<file path="src/rtl/rx_deserializer.sv">
// Serial frame receiver: start, 7 data bits LSB first, even parity, stop.
// Line is synchronous to clk, so serial_in is sampled directly every edge.
module rx_deserializer (
  input  logic       clk,
  input  logic       rstn,
  input  logic       serial_in,
  output logic [6:0] data_out,
  output logic       data_valid,
  output logic       parity_err,
  output logic       frame_err,
  output logic       busy
);

  typedef enum logic [1:0] {
    IDLE   = 2'd0,
    DATA   = 2'd1,
    PARITY = 2'd2,
    STOP   = 2'd3
  } state_e;

  state_e     state_q,     state_d;
  logic [2:0] cnt_q,       cnt_d;
  logic [6:0] shreg_q,     shreg_d;
  logic       rx_parity_q, rx_parity_d;
  logic [6:0] data_q,      data_d;
  logic       valid_q,     valid_d;
  logic       perr_q,      perr_d;
  logic       ferr_q,      ferr_d;
  logic       busy_q,      busy_d;

  always_comb begin
    // NOTE: every _d gets a default first so no path leaves it unassigned (no latches).
    state_d     = state_q;
    cnt_d       = cnt_q;
    shreg_d     = shreg_q;
    rx_parity_d = rx_parity_q;
    data_d      = data_q;
    valid_d     = 1'b0;
    perr_d      = perr_q;
    ferr_d      = ferr_q;

    case (state_q)
      IDLE: begin
        if (!serial_in) begin
          state_d = DATA;
          cnt_d   = 3'd0;
        end
      end
      DATA: begin
        // Shift in at the MSB so d0 ends up in bit 0 after seven bits.
        shreg_d = {serial_in, shreg_q[6:1]};
        cnt_d   = cnt_q + 3'd1;
        if (cnt_q == 3'd6) state_d = PARITY;
      end
      PARITY: begin
        rx_parity_d = serial_in;
        state_d     = STOP;
      end
      STOP: begin
        // The stop edge is never a start candidate, even when the line is 0.
        data_d  = shreg_q;
        perr_d  = (^shreg_q) ^ rx_parity_q;
        ferr_d  = ~serial_in;
        valid_d = 1'b1;
        state_d = IDLE;
      end
      default: state_d = IDLE;
    endcase

    busy_d = (state_d != IDLE);
  end

  always_ff @(posedge clk or negedge rstn) begin
    if (!rstn) begin
      state_q     <= IDLE;
      cnt_q       <= 3'd0;
      shreg_q     <= 7'h00;
      rx_parity_q <= 1'b0;
      data_q      <= 7'h00;
      valid_q     <= 1'b0;
      perr_q      <= 1'b0;
      ferr_q      <= 1'b0;
      busy_q      <= 1'b0;
    end else begin
      // NOTE: non-blocking so every flop samples pre-edge values regardless of order.
      state_q     <= state_d;
      cnt_q       <= cnt_d;
      shreg_q     <= shreg_d;
      rx_parity_q <= rx_parity_d;
      data_q      <= data_d;
      valid_q     <= valid_d;
      perr_q      <= perr_d;
      ferr_q      <= ferr_d;
      busy_q      <= busy_d;
    end
  end

  assign data_out   = data_q;
  assign data_valid = valid_q;
  assign parity_err = perr_q;
  assign frame_err  = ferr_q;
  assign busy       = busy_q;

endmodule

</file>
<file path="config.mk">
export PLATFORM = asap7
export DESIGN_NAME = rx_deserializer
export DESIGN_NICKNAME = d
export VERILOG_FILES = /design/src/rtl/rx_deserializer.sv
export SDC_FILE = /design/constraint.sdc
export NUM_CORES = 1
export LEC_CHECK = 0
export BUFFER_PORTS_ARGS = -buffer_cell BUFx2_ASAP7_75t_R
export CAP_MARGIN = 30
export CORE_MARGIN = 3
export CORE_UTILIZATION = 35
export CORNER = BC
export CTS_CLUSTER_DIAMETER = 15
export DETAILED_ROUTE_END_ITERATION = 12
export GPL_TIMING_DRIVEN = 0
export SLEW_MARGIN = 20
export SYNTH_ARGS = -nofsm -noshare
export SYNTH_HDL_FRONTEND = slang
export SYNTH_SLANG_ARGS = --single-unit
</file>
<file path="constraint.sdc">
# times in ps, capacitances in fF
create_clock -name clk -period 150 [get_ports clk]
set_clock_uncertainty 20 [all_clocks]
set_input_delay 7.5 -clock clk [delete_from_list [all_inputs] [get_ports clk]]
set_output_delay 7.5 -clock clk [all_outputs]
set_load 3 [all_outputs]
</file>
Word-level counts from Yosys, hierarchy flattened
Cells that the tools add are included.
- register bits after elaboration: 24
- bits of input ports: 3
- output and inout bits: 11
- word-level logic and storage cells: 28
- add/sub/neg operators: 1
- equality and inequality tests: 5
- mux-type cells: 6
- bitwise gates (word level): 2
- reductions and logical operators: 5
- operators with widths (cell ; number):
    one-hot mux 2 bit (4 select lines) ; 1
    XOR reduction 7 bit ; 1
    one-hot mux 3 bit (2 select lines) ; 1
    equality test 2 bit (second input constant) ; 2
    2-to-1 mux 2 bit ; 2
    nonzero test 2 bit ; 2
    adder 3 x 1 -> 3 bit (second input constant) ; 1
    equality test 3 bit (second input constant) ; 1
    2-to-1 mux 3 bit ; 1
    equality test 2 x 1 -> 1 bit (second input constant) ; 1
    zero test 2 bit ; 1
    inequality test 2 bit (second input constant) ; 1
    AND reduction 2 bit ; 1
    2-to-1 mux 1 bit ; 1
    inverter 1 bit ; 1
    bitwise XOR 1 bit ; 1

Longest topological paths before layout
Gate-level depths: netlist (run 1).
- word-level depth: 4
- gate-level depth with buffers: 5

Worst setup path after synthesis (run 1)
OpenSTA, ideal clock, no wires.
- path type: register to register
- from: register state_q[0]
- to: register data_q[5], in the netlist data_out[5]
- setup time: 14.7 ps
- arrival time: 128.4 ps
- required time: 115.3 ps
- setup slack: -13.1 ps
- cell stages (with the launch flop): 6
- buffers on the path: 1
- cell sequence: DFFASRHQNx1 > OR2x6 > INVx5 > BUFx6f > NAND2x1 > OA21x2
- cells in the longest elaborated chain, start to end: 1
- RTL lines (item ; line ; RTL):
    start, declared ; 21 ; state_e state_q, state_d;
    start signal, assigned ; 86 ; state_q <= state_d;
    equality test 2 bit ; 42 ; case (state_q)
    end signal, assigned ; 90 ; data_q <= data_d;
    end, declared ; 25 ; logic [6:0] data_q, data_d;
No other way between the ends.
A chain may end at the register's enable or synchronous reset.

Final worst setup path (run 1)
- from: register shreg_q[2]
- to: register perr_q, in the netlist parity_err
- cells in the longest elaborated chain, start to end: 2
- RTL lines (item ; line ; RTL):
    start, declared ; 23 ; logic [6:0] shreg_q, shreg_d;
    start signal, assigned ; 88 ; shreg_q <= shreg_d;
    XOR reduction 7 bit ; 62 ; perr_d = (^shreg_q) ^ rx_parity_q;
    bitwise XOR 1 bit ; 62 ;
    end signal, assigned ; 92 ; perr_q <= perr_d;
    end, declared ; 27 ; logic perr_q, perr_d;
No other way between the ends.

==> impl_metrics.ini, run 1 <==
[run_status]
outcome = complete, but fails checks
failed_checks = negative setup slack

[route]
num_vias = 1111
detail-route-antenna-nets = 0
via_per_inst = 5.14
route.m3.wl_um = 157
route.detailed.drc = 0
firstDrtPassIters = 2
wl_per_cell_um = 1.48
drt_iter0_markers = 26
wl_um = 320
wl_m4_um = 23
top_layer_used = M5
wl_m2_um = 129

[timing]
min_period_over_period = 1.06
timing.final.ws_setup_ps = -8.85
maxSlewHeadroom = 0.749
setup_viol = 2
finalHoldViolations = 0
worst_slew_pin_slew_ps = 80.2
fin_crit_ps = 159
rsz0062_at_grt = true
fin_setup_tns_ps = -10.6
max_freq_mhz = 6300
drv_slew = 0

[grt]
grt-ovfl-total = 0
grt_pass1_vias = 1075
grt_max_degree = 25
grt_pass1_wl_um = 500
grt_util_all_layers = 0.0232

[clocking]
clock_path_buffers = 2
cts_made_buffers = 3
clkTransAtPathRegs_ps = 34
cts_sinks = 24
cts_tree = built
cts_root_buffer = BUFx2
worstSkewPairLatency_ps = 39
h-tree-depth = 1

[die]
rows = 24
fp.dieH_um = 12.9
initial_core_util = 0.379
io_pins = 14
core_um2 = 44.4
dieArea_um2 = 167
die_w_um = 12.9

[logic_synthesis]
syn-instance-count = 107
synth_comb_area_leader = compound AO/OA/AOI/OAI gates
yosys-top-cells-area = DFFASRHQNx1, OA21x2, NAND2x1
synth_area_um2 = 16.8
synth_area_per_cell_um2 = 0.157
ys_seq_elements = 24
synthAdderAreaFrac = 0
synthDistinctLibCells = 22
yosys.area_share.simple = 0.155
ys_seq_area_frac = 0.541
yosysWarnings = 1
synth-xor-area-share = 0.0711
synth_area_leader_cell = DFFASRHQNx1
synth_top_cell_area_share = 0.541
synth_compound_area_frac = 0.166

[critical_path]
crit_arrival_ps = 164
end_kind = register
cp-start-kind = register
cp.required_ps = 156
r2r-start = shreg_q[2]$_DFFE_PN0P_
crit_type = register to register
cp_max_fo = 2
startpoint = shreg_q[2]$_DFFE_PN0P_

[placement]
place.gp.congestion = 0.475
dp_hpwl_um = 209
io_buffers = 13
dpl_worst_slack_ps = -21.0

[finish]
syn_to_final_growth_pct = 35.6
n_antenna_cell = 0
drive_gt1_frac = 0.405
layout_common_cells = DFFASRHQNx1, TIEHIx1, BUFx2, INVx1, OA21x2
nFillCells = 236
final_nets = 172

[power_and_ir_drop]
p_per_area_nw_per_um2 = 63600
p_leak_nw = 12.0
max-vdd-ir-drop_mv = 10.9

[hold_path]
min_from = serial_in
hold_path_class = primary input to register

[job]
drv_cap = 0
layout make-up:
cell class | instances | area [µm²] | share of cell area
well taps | 48 | 1.40 | 0.0613
repair inverters | 2 | 0.204 | 0.00895
clock inverters | 1 | 0.0729 | 0.00319
clock buffers | 3 | 0.219 | 0.00958
multi-input cells | 62 | 7.00 | 0.307
tie cells | 24 | 1.05 | 0.0460
repair buffers | 33 | 2.68 | 0.118
flip-flops and latches | 24 | 9.10 | 0.399
inverters | 18 | 0.948 | 0.0415
plain buffers | 1 | 0.146 | 0.00639
worst max-delay path, cell delays in order, from the launching register on:
cell         delay (ps)
DFFASRHQNx1          51
XNOR2x2              25
XNOR2x1              17
XNOR2x1              17
OA21x2               16
Yosys cell counts:
cell         count
AND2x2           2
AND4x1           1
OR2x6            1
OA21x2          13
BUFx3            1
INVx1           16
AND3x1           7
AO21x1           6
BUFx6f           1
OR3x1            1
OAI21x1          1
NOR2x1           3
NAND2x2          1
DFFASRHQNx1     24
AOI21x1          7
NAND2x1         12
TIEHIx1          1
XNOR2x1          4
INVx2            1
INVx5            1
XOR2x1           1
XNOR2x2          2
metal layers:
metal	GRT usage	up-vias
M7	0	-
M6	0	0
M5	0.00924	0
M4	0.0100	10
M3	0.0445	44
M2	0.0494	630
M1	-	427
where the power goes:
group	internal, mW	total, mW	switching (mW)
clock	0.0314	0.111	0.0792
sequential	0.409	0.480	0.0707
combinational	0.441	0.862	0.421
path summary, 6_finish.rpt:
check,to,slack [ps],cells after the start
max in group asynchronous,shreg_q[6]$_DFFE_PN0P_,87,5
min in group asynchronous,parity_err$_DFFE_PN0P_,1,5
setup / recovery,parity_err$_DFFE_PN0P_,-9,4
hold / removal,frame_err$_DFFE_PN0P_,1,6
setup reg to reg,parity_err$_DFFE_PN0P_,-9,4
hold reg to reg,cnt_q[1]$_DFFE_PN0P_,23,1
timing repair:
item / 4_1_cts / 5_1_grt
pin swaps: 3 / 6
endpoints found under the setup margin: 21 / 19
gates resized for setup: 3 / 10
cloned: 0 / 2
hold buffers: 7 / 0
endpoints found under the hold margin: 32 / 0
setup buffers: 11 / 2
sequential cells by signal (all words and copies together) (netlist names):
name and flops:
data_valid 1, shreg_q 7, rx_parity_q 1, cnt_q 3, frame_err 1, data_out 7
state_q 2, parity_err 1, busy 1
per-stage QoR:
stage / instances / power, mW / util / hold WS, ps / instance area, µm²
after global placement: 191 / 1.24 / 0.461 / 2.05 / 20.5
final: 216 / 1.45 / 0.513 / 1.32 / 22.8
after detailed placement: 191 / 1.24 / 0.461 / 2.24 / 20.5
after CTS: 212 / 1.42 / 0.496 / 2.81 / 22.0
after global routing: 216 / 1.51 / 0.513 / 2.47 / 22.8
after floorplan: 130 / 1.12 / - / -29.4 / 18.1
cells by family after synthesis:
logic type,after synthesis
simple gates,28
flops,24
other cells,1
xor+xnor,7
compound gates,27
buf+inv,20
No activity file was read; power rests on OpenSTA's default activity.
==> inputs of run 2 (changes only) <==
--- a/config.mk
+++ b/config.mk
@@ -7,7 +7,6 @@
 export LEC_CHECK = 0
 export BUFFER_PORTS_ARGS = -buffer_cell BUFx2_ASAP7_75t_R
 export CAP_MARGIN = 30
-export CORE_MARGIN = 3
 export CORE_UTILIZATION = 35
 export CORNER = BC
 export CTS_CLUSTER_DIAMETER = 15
==> constraint.sdc (replaced) <==
# times in ps, capacitances in fF
create_clock -name clk -period 195 [get_ports clk]
set_clock_uncertainty 20 [all_clocks]
set_input_delay 9.75 -clock clk [delete_from_list [all_inputs] [get_ports clk]]
set_output_delay 9.75 -clock clk [all_outputs]
set_load 3 [all_outputs]
==> run 2 against run 1 <==
Compared with the run above:
- the run now ends clean
- critical endpoint is now shreg_q[6]$_DFFE_PN0P_
- worst setup slack gained 25 ps
- combinational power is 38% lower
- largest power group unchanged
- maximum frequency down 11%
==> impl_metrics.ini, run 2 (synthesis gave the netlist of run 1 again) <==
[timing]
drv_slew = 0
fin_setup_tns_ps = 0
max_freq_mhz = 5590
worst_slew_pin_slew_ps = 76.7
setup_viol = 0
min_period_over_period = 0.917
timing.final.ws_setup_ps = 16.2
fin_crit_ps = 179
maxSlewHeadroom = 0.760
finalHoldViolations = 0
rsz0062_at_grt = false

[die]
rows = 25
io_pins = 14
initial_core_util = 0.363
dieArea_um2 = 79.8
fp.dieH_um = 8.93
core_um2 = 46.3
die_w_um = 8.93

[grt]
top_usage_layer = M2
grt_use_m2 = 0.0976
grt_pass1_vias = 1030
grt_max_degree = 25
m4_usage = 0.0142
grt-ovfl-total = 0
grt_util_all_layers = 0.0462
use_m3 = 0.0970
grt_pass1_wl_um = 468

[hold_path]
hold_path_class = primary input to asynchronous set/reset pin

[critical_path]
startpoint = state_q[0]$_DFF_PN0_
cp-start-kind = register
critical_path.endpoint = shreg_q[6]$_DFFE_PN0P_
end_kind = register
r2r_end = shreg_q[6]$_DFFE_PN0P_
crit_type = register to register
reg2reg_depth = 5
crit_arrival_ps = 184
r2r_slack_ps = 16
r2r-start = state_q[0]$_DFF_PN0_
cp_max_fo = 10
cp.required_ps = 200

[route]
wl_um = 263
detail-route-antenna-nets = 0
wl_per_cell_um = 1.28
via_per_inst = 4.97
drt_iter0_markers = 21
route.detailed.drc = 0
firstDrtPassIters = 2
num_vias = 1018

[finish]
layout_common_cells = DFFASRHQNx1, TIEHIx1, BUFx2, INVx1, OA21x2
n_antenna_cell = 0
drive_gt1_frac = 0.310
syn_to_final_growth_pct = 26.1
final_nets = 159

[clocking]
h-tree-depth = 1
cts_root_buffer = BUFx2
clkTransAtPathRegs_ps = 29
post-cts-setup-buffers = 0
worstSkewPairLatency_ps = 36
cts_sinks = 24
cts_tree = built
clock_path_buffers = 2
cts_made_buffers = 3

[placement]
io_buffers = 13
place.gp.congestion = 0.494
dp_hpwl_um = 190
dpl_worst_slack_ps = 24.0

[job]
drv_cap = 0

[power_and_ir_drop]
p_leak_nw = 10.1
p_per_area_nw_per_um2 = 49000
max-vdd-ir-drop_mv = 6.72

[run_status]
outcome = finished, final reports clean
[run 2: cell types whose count changed in the layout (fill, tap and decap cells not counted), sizes merged]
cell,delta
BUF,-10
INV,-3
[run 2: how the worst min path moves through the flow]
stage | slack [ps] | cells after the start | to
global route | 7 | 5 | rx_parity_q$_DFFE_PN0P_
floorplan | -27 | 0 | busy$_DFF_PN0_
global placement | 4 | 1 | data_out[3]$_DFFE_PN0P_
detailed placement | 4 | 1 | data_out[3]$_DFFE_PN0P_
finish | 6 | 5 | data_out[1]$_DFFE_PN0P_
CTS | 6 | 6 | frame_err$_DFFE_PN0P_
[run 2: stage by stage]
step                      utilization  hold slack (ps)  power (mW)  area [µm²]  std cells
after floorplan                     -            -27.2       0.851        17.8        130
after global placement          0.437             3.70       0.934        20.2        193
after detailed placement        0.437             3.88       0.942        20.2        193
after CTS                       0.458             6.39        1.05        21.2        205
after global routing            0.458             6.94        1.08        21.2        205
final                           0.458             6.04        1.04        21.2        205
[run 2: per-layer routing]
layer	wire length, µm	vias to the layer above
M7	0	-
M6	0	0
M5	6	0
M4	17	11
M3	132	35
M2	107	572
M1	-	400
[run 2: where the power goes]
part | switching, mW | internal [mW] | leakage (nW)
registers | 0.0845 | 0.315 | 2.85
logic | 0.259 | 0.280 | 6.99
clock network | 0.0567 | 0.0442 | 0.283
total | 0.400 | 0.638 | 10.1
[run 2: area by class of cell]
class                   instances  area, µm²
fillers                       251       25.1
flip-flops and latches         24       9.10
multi-input cells              62       6.59
repair buffers                 21       1.53
well taps                      50       1.46
tie cells                      24       1.05
inverters                      18      0.860
clock buffers                   4      0.394
plain buffers                   2      0.233
[run 2: timing repair]
action	4_1_cts	5_1_grt
endpoints found under the hold margin	32	0
hold buffers	8	0
resized for setup	0	0
[run 2: worst max-delay path, cell delays in order (launching register included)]
cell         delay [ps]
DFFASRHQNx1          63
INVx2                23
AND2x2               27
NOR2x1                8
AO21x1               12
BUFx2                13
